[src/rtl/snn_config_loader_pkg.sv]
// Shared definitions for the SNN configuration loader.
//   - loader FSM state encoding
//   - frame header byte, register-file size and inter-byte timeout
//   - network register-map addresses
//   - helper for the 9-bit frame range check
package snn_config_loader_pkg;

   localparam logic [7:0] HEADER     = 8'hA5;
   localparam int         NUM_PARAMS = 15;
   localparam int         TIMEOUT    = 255;
   localparam int         ADDR_W     = 4;
   localparam int         DATA_W     = 8;

   typedef enum logic [2:0] {
      ST_IDLE   = 3'd0,
      ST_LEN    = 3'd1,
      ST_BASE   = 3'd2,
      ST_DATA   = 3'd3,
      ST_CSUM   = 3'd4,
      ST_COMMIT = 3'd5,
      ST_ERR    = 3'd6
   } state_e;

   // Network register map
   localparam logic [ADDR_W-1:0] ADDR_THRESHOLD     = 4'd0;
   localparam logic [ADDR_W-1:0] ADDR_LEAK_RATE     = 4'd1;
   localparam logic [ADDR_W-1:0] ADDR_REFRAC_PERIOD = 4'd2;
   localparam logic [ADDR_W-1:0] ADDR_FIRST_W0      = 4'd3;
   localparam logic [ADDR_W-1:0] ADDR_FIRST_W1      = 4'd4;
   localparam logic [ADDR_W-1:0] ADDR_FIRST_W2      = 4'd5;
   localparam logic [ADDR_W-1:0] ADDR_SECOND_W0     = 4'd6;
   localparam logic [ADDR_W-1:0] ADDR_SECOND_W1     = 4'd7;
   localparam logic [ADDR_W-1:0] ADDR_SECOND_W2     = 4'd8;
   localparam logic [ADDR_W-1:0] ADDR_SECOND_W3     = 4'd9;
   localparam logic [ADDR_W-1:0] ADDR_SECOND_W4     = 4'd10;
   localparam logic [ADDR_W-1:0] ADDR_SECOND_W5     = 4'd11;
   localparam logic [ADDR_W-1:0] ADDR_SECOND_W6     = 4'd12;
   localparam logic [ADDR_W-1:0] ADDR_SECOND_W7     = 4'd13;
   localparam logic [ADDR_W-1:0] ADDR_SECOND_W8     = 4'd14;

   // True when a frame of 'len' bytes starting at 'base' fits in a register
   // file of 'num' entries. Done at 9 bits so base=255 cannot wrap into range.
   function automatic logic frame_fits(input logic [7:0] base,
                                       input logic [3:0] len,
                                       input int         num);
      logic [8:0] span;
      span = {1'b0, base} + {5'd0, len};
      return span <= 9'(num);
   endfunction

endpackage

[src/rtl/snn_cfg_buffer.sv]
// Staging buffer for frame payload bytes. Payload is held here until the
// checksum has been verified, then replayed to the network register file.
// Ports:
//   clk    - clock
//   we     - write enable
//   waddr  - write index
//   wdata  - write data
//   raddr  - read index (combinational read)
//   rdata  - read data; zero for indices beyond DEPTH-1
// Contents are not reset.
module snn_cfg_buffer
   import snn_config_loader_pkg::*;
#(
   parameter int DEPTH = NUM_PARAMS,
   parameter int AW    = ADDR_W,
   parameter int DW    = DATA_W
) (
   input  logic          clk,
   input  logic          we,
   input  logic [AW-1:0] waddr,
   input  logic [DW-1:0] wdata,
   input  logic [AW-1:0] raddr,
   output logic [DW-1:0] rdata
);

   logic [DW-1:0] mem [DEPTH];

   always_ff @(posedge clk) begin
      if (we && (int'(waddr) < DEPTH)) begin
         mem[waddr] <= wdata;
      end
   end

   // The commit sequencer briefly parks the read index one past the last
   // entry; return zero there rather than reading out of range.
   assign rdata = (int'(raddr) < DEPTH) ? mem[raddr] : '0;

endmodule

[src/rtl/snn_config_loader.sv]
// Byte-stream configuration loader for a small spiking network.
// Receives frames  HEADER, LEN, BASE, LEN data bytes, CSUM  (CSUM = XOR of
// LEN, BASE and data), stages the payload, and only after the checksum
// matches replays it as LEN consecutive register-file writes. The network is
// frozen (run=0, spikes gated off) from the moment a frame header is accepted
// until a frame commits successfully.
//
// Handshake: a byte transfers on a rising edge where byte_valid and
// byte_ready are both high; byte_data must be stable while byte_valid is
// high and not yet accepted. byte_ready is low only while committing or
// reporting an error.
//
// Ports:
//   clk, reset     - clock, synchronous active-high reset
//   byte_valid     - input byte strobe
//   byte_data      - input byte
//   byte_ready     - loader can accept a byte this cycle
//   cfg_addr       - register-file address to the network
//   cfg_data       - register-file data to the network
//   cfg_we         - register-file write enable (high only while committing)
//   spikes_in      - raw input spikes
//   spikes_gated   - spikes_in masked by run
//   run            - network configured and running
//   cfg_error      - sticky frame-error flag, cleared by a good frame
module snn_config_loader
   import snn_config_loader_pkg::*;
#(
   parameter logic [7:0] HEADER     = snn_config_loader_pkg::HEADER,
   parameter int         NUM_PARAMS = snn_config_loader_pkg::NUM_PARAMS,
   parameter int         TIMEOUT    = snn_config_loader_pkg::TIMEOUT
) (
   input  logic       clk,
   input  logic       reset,
   input  logic       byte_valid,
   input  logic [7:0] byte_data,
   output logic       byte_ready,
   output logic [3:0] cfg_addr,
   output logic [7:0] cfg_data,
   output logic       cfg_we,
   input  logic [2:0] spikes_in,
   output logic [2:0] spikes_gated,
   output logic       run,
   output logic       cfg_error
);

   localparam int TMR_W = $clog2(TIMEOUT + 1);

   state_e           state;
   logic [3:0]       len_q;
   logic [7:0]       base_q;
   logic [7:0]       csum_q;
   logic [3:0]       cnt_q;   // payload index while receiving and committing
   logic [TMR_W-1:0] tmr_q;

   logic             xfer;
   logic             in_frame;
   logic             buf_we;
   logic [7:0]       buf_rdata;

   assign byte_ready   = (state != ST_COMMIT) && (state != ST_ERR);
   assign xfer         = byte_valid && byte_ready;
   assign in_frame     = (state == ST_LEN) || (state == ST_BASE) ||
                         (state == ST_DATA) || (state == ST_CSUM);
   assign buf_we       = (state == ST_DATA) && xfer;
   assign spikes_gated = spikes_in & {3{run}};

   snn_cfg_buffer #(
      .DEPTH (NUM_PARAMS),
      .AW    (4),
      .DW    (8)
   ) u_buffer (
      .clk   (clk),
      .we    (buf_we),
      .waddr (cnt_q),
      .wdata (byte_data),
      .raddr (cnt_q),
      .rdata (buf_rdata)
   );

   always_ff @(posedge clk) begin
      if (reset) begin
         state     <= ST_IDLE;
         run       <= 1'b0;
         cfg_error <= 1'b0;
         cfg_we    <= 1'b0;
         cfg_addr  <= '0;
         cfg_data  <= '0;
         len_q     <= '0;
         base_q    <= '0;
         csum_q    <= '0;
         cnt_q     <= '0;
         tmr_q     <= '0;
      end else begin
         cfg_we <= 1'b0;

         if (in_frame && !xfer) begin
            tmr_q <= tmr_q + TMR_W'(1);
         end else begin
            tmr_q <= '0;
         end

         case (state)
            ST_IDLE: begin
               cnt_q <= '0;
               if (xfer && (byte_data == HEADER)) begin
                  run   <= 1'b0;
                  state <= ST_LEN;
               end
            end

            ST_LEN: begin
               if (xfer) begin
                  if ((byte_data == 8'd0) || (int'(byte_data) > NUM_PARAMS)) begin
                     state <= ST_ERR;
                  end else begin
                     len_q  <= byte_data[3:0];
                     csum_q <= byte_data;
                     state  <= ST_BASE;
                  end
               end
            end

            ST_BASE: begin
               if (xfer) begin
                  if (!frame_fits(byte_data, len_q, NUM_PARAMS)) begin
                     state <= ST_ERR;
                  end else begin
                     base_q <= byte_data;
                     csum_q <= csum_q ^ byte_data;
                     cnt_q  <= '0;
                     state  <= ST_DATA;
                  end
               end
            end

            ST_DATA: begin
               if (xfer) begin
                  csum_q <= csum_q ^ byte_data;
                  if (cnt_q == len_q - 4'd1) begin
                     cnt_q <= '0;
                     state <= ST_CSUM;
                  end else begin
                     cnt_q <= cnt_q + 4'd1;
                  end
               end
            end

            ST_CSUM: begin
               if (xfer) begin
                  if (byte_data == csum_q) begin
                     // First write is issued on entry so cfg_we is high for
                     // exactly the LEN cycles spent in COMMIT.
                     cfg_we   <= 1'b1;
                     cfg_addr <= 4'(base_q + 8'(cnt_q));
                     cfg_data <= buf_rdata;
                     cnt_q    <= 4'd1;
                     state    <= ST_COMMIT;
                  end else begin
                     state <= ST_ERR;
                  end
               end
            end

            ST_COMMIT: begin
               if (cnt_q == len_q) begin
                  run       <= 1'b1;
                  cfg_error <= 1'b0;
                  cnt_q     <= '0;
                  state     <= ST_IDLE;
               end else begin
                  cfg_we   <= 1'b1;
                  cfg_addr <= 4'(base_q + 8'(cnt_q));
                  cfg_data <= buf_rdata;
                  cnt_q    <= cnt_q + 4'd1;
               end
            end

            ST_ERR: begin
               cfg_error <= 1'b1;
               run       <= 1'b0;
               state     <= ST_IDLE;
            end

            default: state <= ST_IDLE;
         endcase

         // Inter-byte timeout overrides the receive states when no byte moved.
         if (in_frame && !xfer && (tmr_q == TMR_W'(TIMEOUT - 1))) begin
            state <= ST_ERR;
         end
      end
   end

endmodule

[config.mk]
export PLATFORM = ihp-sg13g2
export DESIGN_NAME = snn_config_loader
export DESIGN_NICKNAME = d
export VERILOG_FILES = /design/src/rtl/snn_config_loader_pkg.sv /design/src/rtl/snn_cfg_buffer.sv /design/src/rtl/snn_config_loader.sv
export SDC_FILE = /design/constraint.sdc
export NUM_CORES = 1
export LEC_CHECK = 0
export ABC_AREA = 0
export BUFFER_PORTS_ARGS = -buffer_cell sg13g2_buf_2
export CAP_MARGIN = 20
export CELL_PAD_IN_SITES_DETAIL_PLACEMENT = 0
export CELL_PAD_IN_SITES_GLOBAL_PLACEMENT = 1
export CORE_UTILIZATION = 40
export DETAILED_ROUTE_END_ITERATION = 7
export GPL_TIMING_DRIVEN = 0
export PLACE_DENSITY_LB_ADDON = 0.1
export SKIP_CTS_REPAIR_TIMING = 1
export SLEW_MARGIN = 0
export SYNTH_ARGS = -nofsm -noshare
export SYNTH_HDL_FRONTEND = slang
export SYNTH_SLANG_ARGS = --single-unit
[constraint.sdc]
create_clock -name clk -period 1.8 [get_ports clk]
set_input_delay 0.18 -clock clk [delete_from_list [all_inputs] [get_ports clk]]
set_output_delay 0.18 -clock clk [all_outputs]
set_load 0.01 [all_outputs]
==> out/qor.txt, run 1 <==
Placer Congestion - 0.471
Yosys warnings - 1
drt wl/cell - 30.1 um
final hold vios - 0
Post-DP HPWL - 24.0 mm
Final ANT Viol Nets - 0
die area - 0.0552 sq mm
WP buf/inv - 5
layout cell share with drive strength beyond 1 - 11.9%
largest fanout on the critical path - 8
I/O Pins - 33
PortBufs - 26
Worst R2R Start - cnt_q[2]$_SDFFE_PP0P_
CTS tree - done
total gr overflow - 0
Syn Std Cell Area - 0.0160 sq mm
worst-path cell chain - buf_2 -> buf_1 -> xnor2_1 -> nand4_1 -> buf_1 -> a22oi_1 -> buf_1 -> buf_1 -> nand2_1 -> a21oi_1
Std-Cell Rows - 52
Top cell by count, worst path - buf_1
TritonCTS Buffers - 49
clock latency on the worst-skew pair - 370 ps
DRC viols - 0
VDD IR max - 9.40 mV
Nets - 1094
Worst Path Required - 2040 ps
Hold Path Depth - 3
Metal2 Wirelength - 15.9 mm
vias per cell - 5.68
status - complete, but fails checks
final worst-path cycle share - 92.2%
setup ws final - 141 ps
Max Clock Skew - 5.95 ps
FF+latch count, synth - 170
Reg2Reg Depth - 10
pre-CTS setup slack - -194 ps
Final Util - 49.6%
Hold Startpoint - byte_data[1]
area growth from synthesis to layout - 21.5%
delay-heaviest family, CP - buffers and inverters
failing checks - fanout limit
clock tree buffer depth - 3
Hold Crit Class - input pin to flip-flop
Starting Density - 40.8%
Tmin final - 1660 ps
max-slew violations - 0
gr usage total - 8.05%
LEAKAGE - 1340 nW
Power Density - 542 mW/mm^2
Synth cell types - 34
CP Launch Type - flip-flop
CTS clk-pin slew, worst paths - 30 ps
# Taps - 0
WS Path Type - flip-flop to flip-flop
vias in the first global route - 6779
Reg-to-Reg End - cfg_data[6]$_SDFFE_PP0P_
slew at the pin with the worst max-slew slack - 424 ps
Sinks on Clock Net - 170
Iteration-0 DRC Markers - 306
CP max stage delay - 200 ps
Max Freq - 0.603 GHz
clk root buf - buf_8
CP max-delay cell - a22oi_1
proportion of netlist area held by the largest area contributor - 52.1%
Area contributors post-synth - dfrbpq_1 52%, mux2_1 16%, mux4_1 5.7%
first-pass GRT wire length - 49.2 mm
Metal4 WL - 391 um
Die Span Y - 235 um
largest net degree at the start of global routing - 17
worst hold endpoint - u_buffer.mem[12][1]$_DFFE_PP_
CP Capture Type - flip-flop
Max-Cap Viols - 0
Post-Synthesis Cells - 780
Metal3 wire len - 16.5 mm
max_slew headroom - 83.1%
vias - 6181
DRT Pass-1 Iters - 4
antenna violations before repair - 0
CTS HTree Levels - 5
synthesized area per cell - 20.5 sq um
Yosys top cell by area - dfrbpq_1
register area share after synthesis - 52.1%
antenna cell count - 0
worst reg-to-reg setup slack - 140 ps
setup violators final - 0
max-fanout violation count - 1
core area - 0.0392 sq mm
Die Width - 235 um
Worst EP arrival - 1900 ps
final wirelength - 32.8 mm
power by group:
part           switching (mW)  total (mW)  internal (mW)
logic                   0.687        1.24          0.548
registers              0.0397        5.36           5.32
clock network            1.27        3.93           2.65
total                    2.00        10.5           8.52
cell usage after synthesis, drive strengths merged:
cell type / n
dfrbpq: 170
mux2: 142
buf: 76
nand2: 55
a21oi: 54
nor2: 46
o21ai: 34
mux4: 24
nand2b: 21
nor2b: 20
xnor2: 20
nand3: 16
inv: 15
nor4: 13
and2: 12
nor3: 12
a221oi: 8
xor2: 8
a21o: 6
or2: 6
nand3b: 5
nand4: 4
a22oi: 3
and3: 3
or3: 3
and4: 2
or4: 1
tiehi: 1
registers in the layout, indices dropped and copies added, names as in the netlist, 4 cells and up, named ones only:
signal / cells
cnt_q: 4
u_buffer.mem: 120
tmr_q: 8
cfg_data: 8
len_q: 4
base_q: 4
csum_q: 8
cfg_addr: 4
worst reg2reg max path: stages, from the launching register on:
cell	delay, ps
dfrbpq_1	170
buf_2	90
buf_1	190
xnor2_1	130
nand4_1	130
buf_1	140
a22oi_1	200
buf_1	140
buf_1	170
nand2_1	100
a21oi_1	70
how the worst max path moves through the flow:
stage / from / to / slack, ps / cells past startpoint
after floorplan: len_q[2]$_SDFFE_PP0P_ / csum_q[2]$_SDFFE_PP0P_ / 540 / 8
after global placement: byte_data[4] / cfg_data[0]$_SDFFE_PP0P_ / 110 / 8
after detailed placement: flip-flop / cfg_data[6]$_SDFFE_PP0P_ / -190 / 10
after CTS: flip-flop / cfg_data[6]$_SDFFE_PP0P_ / -200 / 10
after global routing: cnt_q[2]$_SDFFE_PP0P_ / cfg_addr[0]$_SDFFE_PP0P_ / -4 / 10
final: cnt_q[2]$_SDFFE_PP0P_ / cfg_data[6]$_SDFFE_PP0P_ / 140 / 10
through the flow:
step | std cells | hold slack, ps | power (mW) | area, sq um | TNS (ps)
2_1_floorplan | 949 | 262 | 6.28 | 17200 | 0
3_3_place_gp | 975 | 272 | 6.59 | 17400 | 0
3_5_place_dp | 1023 | 278 | 6.63 | 17800 | -593
4_1_cts | 1082 | 16.7 | 10.6 | 19300 | -571
5_1_grt | 1088 | 19.6 | 10.9 | 19400 | -4.04
6_report | 1088 | 20.5 | 10.5 | 19400 | 0
placed cells by master (no fill, tap or decap), types with 8 or more instances in the layout:
master / Yosys / layout
a21oi_1: 54 / 54
a221oi_1: 8 / 8
and2_1: 12 / 12
buf_1: 38 / 82
buf_16: 0 / 16
buf_2: 29 / 64
buf_8: 5 / 38
dfrbpq_1: 170 / 170
inv_1: 14 / 24
mux2_1: 142 / 142
mux4_1: 24 / 24
nand2_1: 55 / 55
nand2b_1: 19 / 19
nand3_1: 16 / 16
nor2_1: 46 / 45
nor2b_1: 20 / 20
nor3_1: 12 / 12
nor4_1: 11 / 11
o21ai_1: 34 / 34
tiehi: 1 / 170
xnor2_1: 20 / 20
xor2_1: 8 / 8
metal layers:
layer	vias to the layer above	track usage [%]	share of wire (%)
Metal5	-	0.0190	0.076
Metal1	3326	-	-
Metal3	57	14.6	50
Metal4	2	0	1.2
Metal2	2796	17.8	49
cells by family after synthesis:
logic type | Yosys count | synth area share, %
DFF | 170 | 52.1
xor gates and xnor gates | 28 | 2.54
and+or+nand+nor | 219 | 12.0
AOI/OAI and AO/OA | 105 | 6.40
buffers and inverters | 91 | 5.00
other | 1 | 0.0454
muxes | 166 | 21.8
cell type report:
type | count | area [sq um]
Fill cell | 2231 | 19700
Sequential cell | 170 | 8330
Multi-Input combinational cell | 518 | 6850
Clock buffer | 49 | 1500
Tie cell | 170 | 1230
Buffer | 76 | 715
Timing Repair Buffer | 80 | 651
Inverter | 15 | 83.5
Clock inverter | 10 | 54.4
(Power assumes the default switching activity.)
==> run 2: changes to the inputs <==
--- a/config.mk
+++ b/config.mk
@@ -14,6 +14,7 @@
 export DETAILED_ROUTE_END_ITERATION = 7
 export GPL_TIMING_DRIVEN = 0
 export PLACE_DENSITY_LB_ADDON = 0.1
+export REMOVE_ABC_BUFFERS = 1
 export SKIP_CTS_REPAIR_TIMING = 1
 export SLEW_MARGIN = 0
 export SYNTH_ARGS = -nofsm -noshare
==> run 2 against run 1 <==
Critical path type unchanged. Clock skew up 1.9 ps. The run still ends with fanout limit unresolved. Hold slack better by 12 ps. Cell area down 0.46%. First-iteration DRC count down 10%. Largest cell class unchanged. Register-to-register slack worse by 40 ps. Critical path depth down 1. Clock-buffer cell count unchanged. Die area unchanged. Total power down 0.38%. Global-route usage down 0.31 points. Non-clock buffer count down 25.
==> out/qor.txt, run 2 (synthesis gave the netlist of run 1 again) <==
status - complete, but fails checks
failing checks - fanout limit
Metal3 Track Usage GR - 13.4% (-1.2 points)
DRC viols - 0 (unchanged)
WS Path Type - flip-flop to flip-flop
Iteration-0 DRC Markers - 274 (-10%)
Post-DP HPWL - 23.3 mm (-2.7%)
Metal4 GRT Util - 0% (unchanged)
Worst Path Required - 2020 ps (-20 ps)
vias per cell - 5.88 (+3.4%)
CP Capture Type - flip-flop
CTS tree - done
Placer Congestion - 0.455 (-3.3%)
max_slew headroom - 85.6% (+2.5 points)
area growth from synthesis to layout - 21.0%
total gr overflow - 0 (unchanged)
max-slew violations - 0 (unchanged)
Starting Density - 40.8% (unchanged)
# Taps - 0 (unchanged)
Die Span Y - 235 um (unchanged)
DRT Pass-1 Iters - 4 (unchanged)
Hold Path Depth - 2 (-1)
setup violators final - 0 (unchanged)
Hold Crit Class - input pin to flip-flop
max reg flops - 120 (unchanged)
setup ws final - 105 ps (-36.1 ps)
FILL cells - 2212 (-0.85%)
I/O Pins - 33 (unchanged)
VDD IR max - 20.5 mV (+120%)
total power - 10.5 mW (-0.38%)
Nets - 1069 (-2.3%)
TritonCTS Buffers - 49 (unchanged)
CP Launch Type - flip-flop
slew at the pin with the worst max-slew slack - 362 ps (-61.9 ps)
gr usage total - 7.74% (-0.31 points)
Hold Slack - 32.2 ps (+11.8 ps)
Max Clock Skew - 7.85 ps (+1.91 ps)
largest fanout on the critical path - 8 (unchanged)
Final ANT Viol Nets - 0 (unchanged)
Sinks on Clock Net - 170 (unchanged)
Std-Cell Rows - 52 (unchanged)
clk root buf - buf_8
PortBufs - 32 (+23%)
Final Util - 49.4% (-0.23 points)
max-fanout violation count - 1 (unchanged)
Die Width - 235 um (unchanged)
commonest cells after routing, fill and taps aside - 170 x dfrbpq_1, 170 x tiehi, 142 x mux2_1
Max-Cap Viols - 0 (unchanged)
layout cell share with drive strength beyond 1 - 12.3% (+0.47 points)
Reg2Reg Depth - 9 (-1)
antenna cell count - 0 (unchanged)
largest net degree at the start of global routing - 17 (unchanged)
Power Density - 542 mW/mm^2 (about the same)
die area - 0.0552 sq mm (unchanged)
final worst-path cycle share - 94.2% (+2.0 points)
CTS clk-pin slew, worst paths - 30 ps (about the same)
gr busiest metal - Metal2
LEAKAGE - 1350 nW (+0.68%)
clock tree buffer depth - 3 (unchanged)
clock latency on the worst-skew pair - 380 ps (about the same)
vias - 6246 (+1.1%)
pre-CTS setup slack - -519 ps (-325 ps)
Metal4 WL - 401 um (+2.6%)
drt wl/cell - 29.9 um (-0.67%)
antenna violations before repair - 0 (unchanged)
Metal3 wire len - 14.8 mm (-9.8%)
most flop-heavy register - u_buffer.mem
final hold vios - 0 (unchanged)
RSZ-0062 raised after global routing - false
final wirelength - 31.8 mm (-3.0%)
CTS HTree Levels - 5 (unchanged)
core area - 0.0392 sq mm (unchanged)
worst reg-to-reg setup slack - 100 ps (-40 ps)
Tmin final - 1700 ps (+36.1 ps)
Max Freq - 0.590 GHz (-2.1%)
vias in the first global route - 6873 (+1.4%)
first-pass GRT wire length - 48.7 mm (-1.2%)
Metal2 usage - 18.0% (+0.17 points)
Metal2 Wirelength - 16.5 mm (+4.1%)
Worst EP arrival - 1910 ps (about the same)
## run 2: changes by cell type in the layout (fill, tap and decap cells not counted), sizes merged
cell	delta
buf	-26
dlygate4sd3	+1
## run 2: per-stage QoR
| stage | cells | TNS [ps] | cell area, sq um |
|---|---|---|---|
| 3_3_place_gp | 905 | -24450 | 16800 |
| 5_1_grt | 1063 | 0 | 19300 |
| 4_1_cts | 1043 | -27220 | 18900 |
| 2_1_floorplan | 873 | 0 | 16500 |
| 6_report | 1063 | 0 | 19300 |
| 3_5_place_dp | 984 | -31100 | 17400 |
## run 2: routing by layer
layer,share of wire (%),vias to the layer above
Metal5,0.022,-
Metal4,1.3,2
Metal3,47,75
Metal2,52,2895
Metal1,-,3274
## run 2: layout make-up
cell class	count	area (sq um)	area share [%]
inverters	15	83.5	0.432
clock inverters	10	54.4	0.282
multi-input cells	518	6910	35.8
repair buffers	131	1210	6.26
flip-flops and latches	170	8330	43.1
clock buffers	49	1500	7.78
tie cells	170	1230	6.38
## run 2: critical path: stages, from the launching register on
cell and delay (ps):
dfrbpq_1 160, buf_1 130, buf_1 220, xnor2_1 180, and2_1 110, a221oi_1 170
a221oi_1 110, buf_2 140, a21o_1 130, a221oi_1 170
## run 2: path summary, 6_finish.rpt
path	endpoint	start
min reg2reg	u_buffer.mem[8][1]$_DFFE_PP_	u_buffer.mem[8][1]$_DFFE_PP_
min	u_buffer.mem[9][6]$_DFFE_PP_	byte_data[6]
max reg2reg	cnt_q[0]$_SDFFE_PP0P_	cnt_q[3]$_SDFFE_PP0P_
max	cnt_q[0]$_SDFFE_PP0P_	cnt_q[3]$_SDFFE_PP0P_
## run 2: power by group
| part | switching (mW) | total, mW | internal, mW |
|---|---|---|---|
| Clock | 1.27 | 3.93 | 2.65 |
| Combinational | 0.646 | 1.18 | 0.533 |
| Sequential | 0.0543 | 5.37 | 5.32 |
